==> src/rtl/rf_arb_pkg.sv <==
// Shared types and constants for the register-file access arbiter.
// Requester ids are also the values held by the round-robin pointer.
package rf_arb_pkg;

  localparam int DEF_DATA_W = 16;
  localparam int DEF_ADDR_W = 4;

  localparam logic REQ_A = 1'b0;
  localparam logic REQ_B = 1'b1;

  typedef enum logic [1:0] {
    IDLE    = 2'd0,
    ISSUE   = 2'd1,
    RD_WAIT = 2'd2
  } state_t;

endpackage

==> src/rtl/rf_access_arbiter_rr_arb2.sv <==
// Two-way round-robin picker. The pointer names the requester that wins a tie
// and is moved to the other requester whenever a grant is taken.
module rr_arb2
  import rf_arb_pkg::*;
(
  input  logic CLK,
  input  logic RST,
  input  logic req_a,
  input  logic req_b,
  input  logic advance,
  output logic winner,
  output logic any_req
);

  logic r_ptr;

  always_comb begin
    any_req = req_a | req_b;
    if (req_a && req_b) begin
      winner = r_ptr;
    end else if (req_b) begin
      winner = REQ_B;
    end else begin
      winner = REQ_A;
    end
  end

  always_ff @(posedge CLK or negedge RST) begin
    if (!RST) begin
      r_ptr <= REQ_A;
    end else if (advance) begin
      r_ptr <= ~winner;
    end
  end

endmodule

==> src/rtl/rf_access_arbiter.sv <==
// Serialises read/write commands from two requesters onto one register-file
// port and steers read data back to the requester that issued the read.
module rf_access_arbiter
  import rf_arb_pkg::*;
#(
  parameter int DATA_W = DEF_DATA_W,
  parameter int ADDR_W = DEF_ADDR_W
) (
  input  logic              CLK,
  input  logic              RST,
  input  logic              req_a,
  input  logic              we_a,
  input  logic [ADDR_W-1:0] addr_a,
  input  logic [DATA_W-1:0] wdata_a,
  output logic              gnt_a,
  output logic              rvalid_a,
  output logic [DATA_W-1:0] rdata_a,
  input  logic              req_b,
  input  logic              we_b,
  input  logic [ADDR_W-1:0] addr_b,
  input  logic [DATA_W-1:0] wdata_b,
  output logic              gnt_b,
  output logic              rvalid_b,
  output logic [DATA_W-1:0] rdata_b,
  output logic              rf_wr_en,
  output logic              rf_rd_en,
  output logic [ADDR_W-1:0] rf_address,
  output logic [DATA_W-1:0] rf_wr_data,
  input  logic [DATA_W-1:0] rf_rd_data
);

  state_t              r_state;
  logic                r_cmd_we;
  logic                r_cmd_id;
  logic                r_gnt_a;
  logic                r_gnt_b;
  logic                r_rvalid_a;
  logic                r_rvalid_b;
  logic [DATA_W-1:0]   r_rdata_a;
  logic [DATA_W-1:0]   r_rdata_b;
  logic                r_rf_wr_en;
  logic                r_rf_rd_en;
  logic [ADDR_W-1:0]   r_rf_address;
  logic [DATA_W-1:0]   r_rf_wr_data;

  state_t              w_state_next;
  logic                w_cmd_we_next;
  logic                w_cmd_id_next;
  logic                w_gnt_a_next;
  logic                w_gnt_b_next;
  logic                w_rvalid_a_next;
  logic                w_rvalid_b_next;
  logic [DATA_W-1:0]   w_rdata_a_next;
  logic [DATA_W-1:0]   w_rdata_b_next;
  logic                w_rf_wr_en_next;
  logic                w_rf_rd_en_next;
  logic [ADDR_W-1:0]   w_rf_address_next;
  logic [DATA_W-1:0]   w_rf_wr_data_next;

  logic                w_winner;
  logic                w_any_req;
  logic                w_advance;
  logic                w_win_we;
  logic [ADDR_W-1:0]   w_win_addr;
  logic [DATA_W-1:0]   w_win_wdata;

  // Requests are only looked at in IDLE, so the pointer moves once per grant.
  assign w_advance = (r_state == IDLE) && w_any_req;

  rr_arb2 u_rr_arb2 (
    .CLK     (CLK),
    .RST     (RST),
    .req_a   (req_a),
    .req_b   (req_b),
    .advance (w_advance),
    .winner  (w_winner),
    .any_req (w_any_req)
  );

  assign w_win_we    = (w_winner == REQ_B) ? we_b    : we_a;
  assign w_win_addr  = (w_winner == REQ_B) ? addr_b  : addr_a;
  assign w_win_wdata = (w_winner == REQ_B) ? wdata_b : wdata_a;

  always_comb begin
    w_state_next      = r_state;
    w_cmd_we_next     = r_cmd_we;
    w_cmd_id_next     = r_cmd_id;
    w_gnt_a_next      = 1'b0;
    w_gnt_b_next      = 1'b0;
    w_rvalid_a_next   = 1'b0;
    w_rvalid_b_next   = 1'b0;
    w_rdata_a_next    = r_rdata_a;
    w_rdata_b_next    = r_rdata_b;
    w_rf_wr_en_next   = 1'b0;
    w_rf_rd_en_next   = 1'b0;
    w_rf_address_next = '0;
    w_rf_wr_data_next = '0;

    case (r_state)
      IDLE: begin
        if (w_any_req) begin
          // The ISSUE-cycle outputs are loaded straight from the winner here.
          w_state_next      = ISSUE;
          w_cmd_we_next     = w_win_we;
          w_cmd_id_next     = w_winner;
          w_gnt_a_next      = (w_winner == REQ_A);
          w_gnt_b_next      = (w_winner == REQ_B);
          w_rf_wr_en_next   = w_win_we;
          w_rf_rd_en_next   = ~w_win_we;
          w_rf_address_next = w_win_addr;
          w_rf_wr_data_next = w_win_we ? w_win_wdata : '0;
        end
      end
      ISSUE: begin
        w_state_next = r_cmd_we ? IDLE : RD_WAIT;
      end
      RD_WAIT: begin
        w_state_next = IDLE;
        if (r_cmd_id == REQ_B) begin
          w_rdata_b_next  = rf_rd_data;
          w_rvalid_b_next = 1'b1;
        end else begin
          w_rdata_a_next  = rf_rd_data;
          w_rvalid_a_next = 1'b1;
        end
      end
      default: begin
        w_state_next = IDLE;
      end
    endcase
  end

  always_ff @(posedge CLK or negedge RST) begin
    if (!RST) begin
      r_state      <= IDLE;
      r_cmd_we     <= 1'b0;
      r_cmd_id     <= REQ_A;
      r_gnt_a      <= 1'b0;
      r_gnt_b      <= 1'b0;
      r_rvalid_a   <= 1'b0;
      r_rvalid_b   <= 1'b0;
      r_rdata_a    <= '0;
      r_rdata_b    <= '0;
      r_rf_wr_en   <= 1'b0;
      r_rf_rd_en   <= 1'b0;
      r_rf_address <= '0;
      r_rf_wr_data <= '0;
    end else begin
      r_state      <= w_state_next;
      r_cmd_we     <= w_cmd_we_next;
      r_cmd_id     <= w_cmd_id_next;
      r_gnt_a      <= w_gnt_a_next;
      r_gnt_b      <= w_gnt_b_next;
      r_rvalid_a   <= w_rvalid_a_next;
      r_rvalid_b   <= w_rvalid_b_next;
      r_rdata_a    <= w_rdata_a_next;
      r_rdata_b    <= w_rdata_b_next;
      r_rf_wr_en   <= w_rf_wr_en_next;
      r_rf_rd_en   <= w_rf_rd_en_next;
      r_rf_address <= w_rf_address_next;
      r_rf_wr_data <= w_rf_wr_data_next;
    end
  end

  assign gnt_a      = r_gnt_a;
  assign gnt_b      = r_gnt_b;
  assign rvalid_a   = r_rvalid_a;
  assign rvalid_b   = r_rvalid_b;
  assign rdata_a    = r_rdata_a;
  assign rdata_b    = r_rdata_b;
  assign rf_wr_en   = r_rf_wr_en;
  assign rf_rd_en   = r_rf_rd_en;
  assign rf_address = r_rf_address;
  assign rf_wr_data = r_rf_wr_data;

endmodule

==> config.mk <==
export PLATFORM = asap7
export DESIGN_NAME = rf_access_arbiter
export DESIGN_NICKNAME = d
export VERILOG_FILES = /design/src/rtl/rf_arb_pkg.sv /design/src/rtl/rf_access_arbiter_rr_arb2.sv /design/src/rtl/rf_access_arbiter.sv
export SDC_FILE = /design/constraint.sdc
export NUM_CORES = 1
export LEC_CHECK = 0
export BUFFER_PORTS_ARGS = -buffer_cell BUFx4_ASAP7_75t_R
export CORE_MARGIN = 0.5
export CORE_UTILIZATION = 50
export CORNER = WC
export CTS_CLUSTER_DIAMETER = 15
export DETAILED_ROUTE_END_ITERATION = 10
export GPL_TIMING_DRIVEN = 1
export PLACE_DENSITY = 0.81
export SETUP_SLACK_MARGIN = 20.0
export SKIP_CTS_REPAIR_TIMING = 1
export SLEW_MARGIN = 10
export SYNTH_ARGS = -nofsm -noshare
export SYNTH_HDL_FRONTEND = slang
export SYNTH_SLANG_ARGS = --single-unit
==> constraint.sdc <==
# times in ps, capacitances in fF
create_clock -name CLK -period 489 [get_ports CLK]
set_clock_uncertainty 20 [all_clocks]
set_input_delay 97.8 -clock CLK [delete_from_list [all_inputs] [get_ports CLK]]
set_output_delay 97.8 -clock CLK [all_outputs]
set_load 3 [all_outputs]
# Yosys cells after proc, flatten, opt, wreduce, memory -nomap -nowiden
# Cells that the tools add are included.
[word_totals]
output_inout_bits = 58
ram_bits = 0
reg_bits = 63
latch_bits = 0
romBits = 0
memories = 0
word_cells = 52
[op_classes]
mul = 0
n_shift = 0
n_addsub = 0
n_div = 0
eq_ne = 3
order_cmp = 0
bitwise = 4
n_reduce_logical = 6
n_mux = 25
[ops]
columns = ["op", "count"]
rows = [
  ["2-to-1 mux 16 bit", 4],
  ["2-to-1 mux 1 bit", 15],
  ["2-to-1 mux 4 bit", 3],
  ["AND reduction 2 bit", 3],
  ["2-to-1 mux 2 bit", 2],
  ["one-hot mux 2 bit (2 select lines)", 1],
  ["NOT 1 bit", 3],
  ["== test 2 x 1 -> 1 bit (second input constant)", 1],
  ["== test 2 bit (second input constant)", 1],
  ["logical AND 1 bit", 2],
  ["logical NOT 2 bit", 1],
  ["inequality test 2 bit (second input constant)", 1],
  ["OR 1 bit", 1],
]

# Longest topological paths before layout
# Gate-level depths: netlist of the first run.
[depth]
ltp_word = 6
mapped_depth = 9
mapped_depth_nobuf = 5

# Cells and area by module
# From an unflattened synthesis of the first run, not the netlist that was laid out.
[unflattened]
cells_unflattened = 294
area_unflattened_um2 = 42.661
[by_module_without_submodules]
columns = ["module", "area_each_um2", "cells_each", "n_inst"]
rows = [
  ["rf_access_arbiter", 41.611, 286, 1],
  ["rr_arb2", 1.050, 8, 1],
]

# Worst setup path after synthesis of the first run
# Ideal clock, no wire load.
[synth_timing]
kind = "register to register"
startpoint = "register r_state[0]"
endpoint = "register r_rf_wr_data[0], in the netlist rf_wr_data[0]"
slack_ps = 40.8
n_path_buf = 4
t_arrival_ps = 395.2
setup_ps = 33.0
path_stages_with_launch = 10
synth_period_minus_slack_ps = 448.2
path_cell_list = "DFFASRHQNx1 BUFx12f INVx5 OR3x2 INVx6 AND3x1 BUFx6f BUFx12f AO32x1 BUFx3"
[synth_between]
elab_chain_cells = 2
[synth_lines]
columns = ["element", "line", "text"]
rows = [
  ["start, declared", "rf_access_arbiter.sv:32", "state_t r_state;"],
  ["start signal, assigned", "rf_access_arbiter.sv:149", "r_state <= w_state_next;"],
  ["logical NOT 2 bit", "rf_access_arbiter.sv:99", "case (r_state)"],
  ["2-to-1 mux 16 bit", "rf_access_arbiter.sv:99", ""],
  ["via w_rf_wr_data_next[0]", "rf_access_arbiter.sv:58", "logic [DATA_W-1:0] w_rf_wr_data_next;"],
  ["end signal, assigned", "rf_access_arbiter.sv:161", "r_rf_wr_data <= w_rf_wr_data_next;"],
  ["end, declared", "rf_access_arbiter.sv:44", "logic [DATA_W-1:0] r_rf_wr_data;"],
]
# The timed path passes the listed nets, and every way through them passes these cells.
# A chain may end at the register's enable or synchronous reset.

# Worst setup path after layout of the first run
[layout_timing]
startpoint = "register r_state[0]"
endpoint = "register r_rdata_b[11], in the netlist rdata_b[11]"
[layout_between]
elab_chain_cells = 2
[layout_lines]
columns = ["element", "line", "text"]
rows = [
  ["== test 2 bit", "rf_access_arbiter.sv:99", ""],
  ["AND reduction 2 bit (no source line)", "n/a", ""],
  ["end signal, assigned", "rf_access_arbiter.sv:157", "r_rdata_b <= w_rdata_b_next;"],
  ["end, declared", "rf_access_arbiter.sv:40", "logic [DATA_W-1:0] r_rdata_b;"],
]
# No other way between the ends.

==> out/results.ini, run 1 <==
[outcome]
status=complete, no violations

[global_route]
grt_max_degree=64
track_usage=0.0979
grt_overflow=0
first_global_vias=2939
grt_pass1_wl_um=1250

[placed_design]
numPortBuffers=119
dp_hpwl_um=603
placed_cells=493
gp_congestion=0.568

[floorplanning]
die_y_um=10.1
floorplan.initialDensity=0.513
core_area_um2=80.4
die_x_um=10.1
die_area_um2=102
pin_count=120
row_count=33

[routing]
dr_wl_m3_um=371
vias=3008
wl_m4_um=109
detail_route.vias_per_cell=5.92
wl_per_cell_um=1.52
first_pass_iters=3
drt_iter0_markers=29
drc=0
routed_wl_um=771
drtAntennaViolNets=0
drt-m2-wl_um=253
routed.top_layer=M5

[sta]
period_needed_ps=428
finalSetupTns_ps=0
max_slew_margin=0.286
fmax_mhz=2340
setup-violations-final=0
fin_crit_sh=0.875
worst_pin_slew_ps=229
drv_slew=0
hold_viol=0
grt_setup_unrepaired=no

[yosys]
yosys_warnings=1
ys_ff_latch=63
avgSynthCellArea_um2=0.151
synth-async-reset-ratio=1.00
synthCells=273
synth-seq-area-share=0.579
yosys-top-cells-count=DFFASRHQNx1, INVx1, OA21x2, BUFx2
synth_area_leader_cell=DFFASRHQNx1
synth_top_area_frac=0.579
synthFlopType=DFFASRHQNx1
synth_area_leaders=DFFASRHQNx1, OA21x2, INVx1
syn_area_um2=41.2
synth_cell_types=24

[min_path]
hold_class=input pin to register
min_from=wdata_a[1]
hold_depth=2
hold_end=rf_wr_data[1]$_DFF_PN0_

[critical_path]
cp-start-kind=register
critPathArrivalTime_ps=471
critPathKind=register to register
rrSetupSlack_ps=61
endpoint_kind=register
critPathMaxFanout=18
timing.rr.start=r_state[0]$_DFFE_PN0P_
reg2reg_to=rdata_b[11]$_DFFE_PN0P_
worst_r2r_path_depth=3
critPathLaunch=r_state[0]$_DFFE_PN0P_
crit_required_ps=532

[final_layout]
drive_gt1_frac=0.394
area_growth_pct=37.8
fin_nets=500
layout.cells.non_filler=508
diodes=0

[clock_tree]
clock_latency_ps=92
cts_tree=built
cts-root-buf=BUFx2
cts.clk_slew.worst_paths_ps=49
cts_buffers=9
cts_max_path_buffers=2
cts_sinks=63
htree_levels=3

[pwr]
p_leak_nw=589
powerDensity_nw_per_um2=9090
ir_drop_uv=3050

[run]
max_cap_violations=0

## registers in the layout (all words and copies together) (netlist names), 2 cells and up
signal      flops
rdata_b        16
rdata_a        16
rf_wr_data     16
r_state         2
rf_address      4
## cell usage in the layout (no fill, tap or decap), types with 2 or more instances in the layout
cell	n
AND3x1	8
AND4x1	17
AO21x1	17
AO32x1	16
BUFx10	2
BUFx2	16
BUFx4	119
DFFASRHQNx1	63
INVx1	63
OA21x2	28
OR4x1	16
TIEHIx1	63
## power by group
part	switching [mW]	internal (mW)	leakage [nW]
clock network	0.0407	0.0324	21.3
logic	0.134	0.125	429
registers	0.0146	0.170	139
## kinds of logic after synthesis
logic type | after synthesis | share of synthesized area
buf+inv | 98 | 0.146
compound gates | 63 | 0.159
flops | 63 | 0.579
simple gates | 48 | 0.116
other cells | 1 | 0.00106
## worst max path at each step
| stage | end | slack, ps | cells after the start |
|---|---|---|---|
| global placement | rf_wr_data[9]$_DFF_PN0_ | 49 | 7 |
| CTS | rdata_b[14]$_DFFE_PN0P_ | 62 | 3 |
| global route | rdata_b[14]$_DFFE_PN0P_ | 49 | 3 |
| detailed placement | rf_wr_data[14]$_DFF_PN0_ | 44 | 7 |
| finish | rdata_b[11]$_DFFE_PN0P_ | 61 | 3 |
| floorplan | rf_wr_data[0]$_DFF_PN0_ | 41 | 9 |
## layer usage
metal  vias up  track usage
M7           -            0
M6           0            0
M5           0       0.0375
M4          65       0.0545
M3         249        0.197
M2        1532        0.195
M1        1162            -
## critical path, cell delays in order, from the launching register on
cell	delay, ps
DFFASRHQNx1	114
BUFx2	77
AND3x1	120
OA21x2	63
## stage by stage
| step | power [mW] | setup WS [ps] | util | area (um2) | hold WS (ps) |
|---|---|---|---|---|---|
| after floorplan | 0.368 | 40.8 | - | 44.0 | 49.6 |
| final | 0.516 | 61.3 | 0.707 | 56.8 | 16.8 |
| after detailed placement | 0.448 | 43.6 | 0.690 | 55.4 | 76.7 |
| after global routing | 0.534 | 48.7 | 0.707 | 56.8 | 6.63 |
| after CTS | 0.518 | 62.1 | 0.707 | 56.8 | 14.7 |
| after global placement | 0.445 | 49.2 | 0.690 | 55.4 | 74.1 |
## final cells by class
type	instances	area (um2)
flip-flops and latches	63	23.9
clock buffers	13	1.21
repair buffers	125	12.6
tie cells	63	2.76
inverters	65	2.97
well taps	66	1.92
clock inverters	2	0.160
multi-input cells	111	11.3
fillers	426	23.5
No activity file was read; power rests on OpenSTA's default activity.
==> inputs of run 2 (changes only) <==
--- a/config.mk
+++ b/config.mk
@@ -6,13 +6,13 @@
 export NUM_CORES = 1
 export LEC_CHECK = 0
 export BUFFER_PORTS_ARGS = -buffer_cell BUFx4_ASAP7_75t_R
-export CORE_MARGIN = 0.5
-export CORE_UTILIZATION = 50
+export CORE_MARGIN = 1
+export CORE_UTILIZATION = 45
 export CORNER = WC
 export CTS_CLUSTER_DIAMETER = 15
 export DETAILED_ROUTE_END_ITERATION = 10
 export GPL_TIMING_DRIVEN = 1
-export PLACE_DENSITY = 0.81
+export PLACE_DENSITY = 0.74
 export SETUP_SLACK_MARGIN = 20.0
 export SKIP_CTS_REPAIR_TIMING = 1
 export SLEW_MARGIN = 10
==> out/results.ini, run 2 (same netlist as run 1, synthesis figures left out) <==
[outcome]
status=complete, no violations

[routing]
routed_wl_um=837  ; +8.6%
vias=3002  ; -0.20%
drc=0  ; unchanged
first_pass_iters=3  ; unchanged
drtAntennaViolNets=0  ; unchanged
detail_route.vias_per_cell=5.85  ; -1.2%
drt_iter0_markers=72  ; +150%
wl_per_cell_um=1.63  ; +7.5%

[critical_path]
cpMaxStageDelayCell=DFFASRHQNx1
cp_top_family=flip-flops
rrSetupSlack_ps=50  ; -11 ps
cp_num_buf_inv=1  ; unchanged
crit_required_ps=533  ; about the same
cpPeakStageDelay_ps=124  ; +4 ps
cp-start-kind=register
critPathKind=register to register
critPathArrivalTime_ps=482  ; +11 ps
worstPathCellList=BUFx2 -> AND3x1 -> OA21x2
critPathMaxFanout=17  ; -1
endpoint_kind=register

[sta]
drv_slew=0  ; unchanged
setup-violations-final=0  ; unchanged
hold_viol=0  ; unchanged
max_slew_margin=0.297  ; +0.0112
grt_setup_unrepaired=no
period_needed_ps=439  ; +10.9 ps
fin_crit_sh=0.897  ; +0.0222
worst_pin_slew_ps=225  ; -3.57 ps
fmax_mhz=2280  ; -2.5%
finalSetupTns_ps=0  ; unchanged

[pwr]
ir_drop_uv=3350  ; +10%
p_leak_nw=596  ; +1.0%
powerDensity_nw_per_um2=9220  ; +1.5%

[clock_tree]
cts.clk_slew.worst_paths_ps=49  ; about the same
clock_latency_ps=93  ; about the same
cts_max_path_buffers=2  ; unchanged
cts_sinks=63  ; unchanged
cts-root-buf=BUFx2
cts_buffers=9  ; unchanged
cts_tree=built
htree_levels=3  ; unchanged

[floorplanning]
row_count=35  ; +6.1%
core_area_um2=89.8  ; +12%
floorplan.initialDensity=0.459  ; -0.0541
die_x_um=11.6  ; +15%
pin_count=120  ; unchanged
die_area_um2=134  ; +32%
die_y_um=11.6  ; +15%

[final_layout]
regArea_um2=23.9  ; unchanged
layout_common_cells=BUFx4, INVx1, DFFASRHQNx1, TIEHIx1, OA21x2
fin_nets=500  ; unchanged
drive_gt1_frac=0.395  ; +0.00137
nFillCells=521  ; +22%
final_util=0.637  ; -0.0700
multi_input_area_um2=11.3  ; unchanged
diodes=0  ; unchanged
final_common_cell=BUFx4
area_growth_pct=38.7
design_area_um2=57.2  ; +0.72%

[placed_design]
gp_congestion=0.579  ; +1.9%
dp_hpwl_um=661  ; +9.5%
placed_area_um2=55.6  ; +0.21%
numPortBuffers=119  ; unchanged

[global_route]
top_usage_layer=M2
grt_util_m3=0.148  ; -0.0488
grt_overflow=0  ; unchanged
first_global_vias=2915  ; -0.82%
m2_usage=0.170  ; -0.0257
grt_max_degree=64  ; unchanged
grtUsagem4=0.0496  ; -0.00483
track_usage=0.0807  ; -0.0172
grt_pass1_wl_um=1380  ; +11%

[min_path]
hold_class=input pin to asynchronous set/reset pin

[run]
max_cap_violations=0  ; unchanged

==> run 2: changes by cell type in the layout (fill, tap and decap cells not counted) <==
cell and delta:
INVx4 -1, BUFx8 +1, BUFx10 +1
==> run 2: area by class of cell <==
cell class | count | area share
multi-input cells | 111 | 0.198
clock inverters | 1 | 0.00127
inverters | 65 | 0.0520
tie cells | 63 | 0.0482
repair buffers | 125 | 0.220
flip-flops and latches | 63 | 0.417
well taps | 70 | 0.0357
clock buffers | 15 | 0.0278
==> run 2: layer usage <==
layer / vias up / wire (um) / part of all wire
M3: 239 / 379 / 0.45
M5: 0 / 46 / 0.055
M1: 1163 / - / -
M7: - / 0 / 0
M6: 0 / 0 / 0
M4: 60 / 122 / 0.15
M2: 1540 / 289 / 0.35
==> run 2: path summary, 6_finish.rpt <==
path / from / end / cells after the start
setup reg to reg: r_state[0]$_DFFE_PN0P_ / rdata_b[1]$_DFFE_PN0P_ / 3
max in group asynchronous: RST / rdata_b[4]$_DFFE_PN0P_ / 1
hold / removal: RST / rvalid_b$_DFF_PN0_ / 1
setup / recovery: r_state[0]$_DFFE_PN0P_ / rdata_b[1]$_DFFE_PN0P_ / 3
hold reg to reg: r_cmd_we$_DFFE_PN0P_ / r_state[1]$_DFFE_PN0P_ / 1
min in group CLK: wdata_a[4] / rf_wr_data[4]$_DFF_PN0_ / 2
==> run 2: stage by stage <==
step / instances / hold slack, ps / setup slack [ps] / power, mW
global placement: 497 / 75.0 / 48.7 / 0.447
detailed placement: 497 / 76.3 / 44.9 / 0.449
floorplan: 335 / 49.6 / 40.8 / 0.368
finish: 513 / 16.9 / 50.5 / 0.528
CTS: 513 / 14.2 / 52.4 / 0.531
global route: 513 / 6.98 / 40.1 / 0.548
==> run 2: power by group <==
group	switching [mW]	leakage, nW	internal, mW	total [mW]
Combinational	0.134	429	0.125	0.259
Clock	0.0403	27.5	0.0435	0.0839
Sequential	0.0151	139	0.170	0.185
==> inputs of run 3 (changes only) <==
--- a/config.mk
+++ b/config.mk
@@ -5,6 +5,7 @@
 export SDC_FILE = /design/constraint.sdc
 export NUM_CORES = 1
 export LEC_CHECK = 0
+export ABC_AREA = 1
 export BUFFER_PORTS_ARGS = -buffer_cell BUFx4_ASAP7_75t_R
 export CORE_MARGIN = 1
 export CORE_UTILIZATION = 45
@@ -12,7 +13,7 @@
 export CTS_CLUSTER_DIAMETER = 15
 export DETAILED_ROUTE_END_ITERATION = 10
 export GPL_TIMING_DRIVEN = 1
-export PLACE_DENSITY = 0.74
+export PLACE_DENSITY = 0.73
 export SETUP_SLACK_MARGIN = 20.0
 export SKIP_CTS_REPAIR_TIMING = 1
 export SLEW_MARGIN = 10
==> out/results.ini, run 3 <==
[routing]
routed_wl_um=801  ; -4.3%
detail_route.vias_per_cell=5.36  ; -8.5%
drt_iter0_markers=103  ; +43%
first_pass_iters=2  ; -1
drtAntennaViolNets=0  ; unchanged
drc=0  ; unchanged
wl_per_cell_um=1.41  ; -13%
vias=3037  ; +1.2%

[pwr]
p_leak_nw=620  ; +4.1%
clock_power_share=0.145  ; -0.014
internal_power_uw=328  ; -3.0%
p_switching_uw=212  ; +12%
ir_drop_uv=3590  ; +6.9%
comb_power_share=0.471  ; -0.020
powerDensity_nw_per_um2=8780  ; -4.8%
power.share.sequential=0.384  ; +0.034
sw_frac_of_total=0.392  ; +0.0335
power_uw=540  ; +2.3%

[clock_tree]
cts-root-buf=BUFx2
cts_buffers=9  ; unchanged
cts_max_path_buffers=2  ; unchanged
htree_levels=3  ; unchanged
cts_sinks=63  ; unchanged
cts.clk_slew.worst_paths_ps=55  ; +6 ps
clock_latency_ps=94  ; about the same
cts_tree=built

[sta]
period_needed_ps=408  ; -30.6 ps
fmax_mhz=2450  ; +7.5%
finalSetupTns_ps=0  ; unchanged
hold_viol=0  ; unchanged
fin_crit_sh=0.834  ; -0.0626
drv_slew=0  ; unchanged
grt_setup_unrepaired=no
max_slew_margin=0.285  ; -0.0116
worst_pin_slew_ps=229  ; +3.71 ps
setup-violations-final=0  ; unchanged

[yosys]
synth-async-reset-ratio=1.00  ; unchanged
syn_area_um2=43.6  ; +5.8%
synthCells=306  ; +12%
synthFlopType=DFFASRHQNx1
ys_ff_latch=63  ; unchanged
synth_top_area_frac=0.547  ; -0.0315
synth_cell_types=18  ; -25%
synth_area_leaders=DFFASRHQNx1, OAI21x1, AOI21x1
yosysMostFrequentCell=INVx1
avgSynthCellArea_um2=0.143  ; -5.6%
yosys_warnings=1  ; unchanged
synth_area_leader_cell=DFFASRHQNx1
yosys-top-cells-count=INVx1, DFFASRHQNx1, OAI21x1, NAND2x1, AOI21x1
synth-seq-area-share=0.547  ; -0.0315

[critical_path]
crit_required_ps=529  ; -4 ps
critPathArrivalTime_ps=448  ; -34 ps
critPathMaxFanout=14  ; -3
critPathKind=register to register
cp-start-kind=register
endpoint_kind=register

[final_layout]
fin_nets=552  ; +10%
nFillCells=529  ; +1.5%
area_growth_pct=41.0
layout_common_cells=BUFx4, INVx1, DFFASRHQNx1, TIEHIx1, OAI21x1
diodes=0  ; unchanged
final_common_cell=BUFx4
drive_gt1_frac=0.293  ; -0.102

[global_route]
grt_util_m3=0.144  ; -0.00406
track_usage=0.0749  ; -0.00582
top_usage_layer=M2
grt_overflow=0  ; unchanged
grtUsagem4=0.0515  ; +0.00183
grt_pass1_wl_um=1340  ; -3.0%
m2_usage=0.144  ; -0.0256
grt_max_degree=64  ; unchanged
first_global_vias=3057  ; +4.9%

[floorplanning]
floorplan.initialDensity=0.459  ; about the same
die_y_um=11.8  ; +2.4%
core_area_um2=95.0  ; +5.8%
row_count=36  ; +2.9%
pin_count=120  ; unchanged
die_x_um=11.8  ; +2.4%
die_area_um2=140  ; +4.8%

[placed_design]
dp_hpwl_um=641  ; -2.9%
gp_congestion=0.526  ; -9.2%
numPortBuffers=119  ; unchanged

[min_path]
hold_class=input pin to asynchronous set/reset pin

[run]
max_cap_violations=0  ; unchanged

[outcome]
status=complete, no violations

==> run 3: changes by cell type in the layout (fill, tap and decap cells not counted), sizes merged, moves of 2 or more <==
cell   change
OAI21     +38
NAND2     +35
AOI21     +32
OA21      -28
NOR2      +27
INV       +22
AND4      -17
AO21      -16
AO32      -16
OR4       -16
AND3       -5
BUF        -2
OR3        -2
==> run 3: power by group through the flow <==
stage                     clock network, mW  logic, mW  registers, mW
after floorplan                           0      0.160          0.207
after CTS                            0.0793      0.258          0.208
after detailed placement                  0      0.258          0.212
final                                0.0783      0.255          0.207
after global routing                 0.0829      0.269          0.211
after global placement                    0      0.255          0.210
==> run 3: worst paths after layout <==
| check | from | to | slack (ps) | cells past startpoint |
|---|---|---|---|---|
| max | u_rr_arb2.r_ptr$_DFFE_PN0P_ | rf_wr_data[15]$_DFF_PN0_ | 81 | 5 |
| min | RST | rdata_b[3]$_DFFE_PN0P_ | 14 | 1 |
| max reg2reg | u_rr_arb2.r_ptr$_DFFE_PN0P_ | rf_wr_data[15]$_DFF_PN0_ | 81 | 5 |
| min reg2reg | rdata_a[10]$_DFFE_PN0P_ | rdata_a[10]$_DFFE_PN0P_ | 60 | 1 |
| max in group asynchronous | RST | rf_wr_data[7]$_DFF_PN0_ | 360 | 1 |
| min in group CLK | rf_rd_data[3] | rdata_a[3]$_DFFE_PN0P_ | 17 | 3 |
==> run 3: area by class of cell <==
| class | count | area (um2) | share of cell area |
|---|---|---|---|
| repair buffers | 126 | 12.8 | 0.208 |
| tie cells | 63 | 2.76 | 0.0448 |
| clock inverters | 4 | 0.321 | 0.00521 |
| flip-flops and latches | 63 | 23.9 | 0.388 |
| inverters | 84 | 3.67 | 0.0597 |
| multi-input cells | 143 | 14.8 | 0.241 |
| clock buffers | 12 | 1.21 | 0.0197 |
| well taps | 72 | 2.10 | 0.0341 |
==> run 3: layer usage <==
layer / routed length, um / share of wire
M7: 0 / 0
M6: 0 / 0
M5: 47 / 0.059
M4: 123 / 0.15
M3: 368 / 0.46
M2: 260 / 0.32
==> run 3: kinds of logic after synthesis <==
logic type | share of synthesized area
other cells | 0.00100
flops | 0.547
compound gates | 0.196
simple gates | 0.143
buf+inv | 0.112
==> run 3: critical path, cell delays in order (launching register included) <==
cell and delay, ps:
DFFASRHQNx1 128, NAND2x2 42, AND2x2 69, BUFx5 69, AOI21x1 22, NOR2x1 19
==> run 3: stage by stage <==
stage                     utilization  hold WS, ps  std cells  area (um2)  worst slack, ps
after floorplan                     -         49.6        368        46.3              110
final                           0.648         13.6        567        61.5             81.1
after CTS                       0.648         15.7        567        61.5             78.7
after detailed placement        0.632         62.1        551        60.0             76.8
after global routing            0.648         10.2        567        61.5             62.4
after global placement          0.632         61.4        551        60.0             82.8
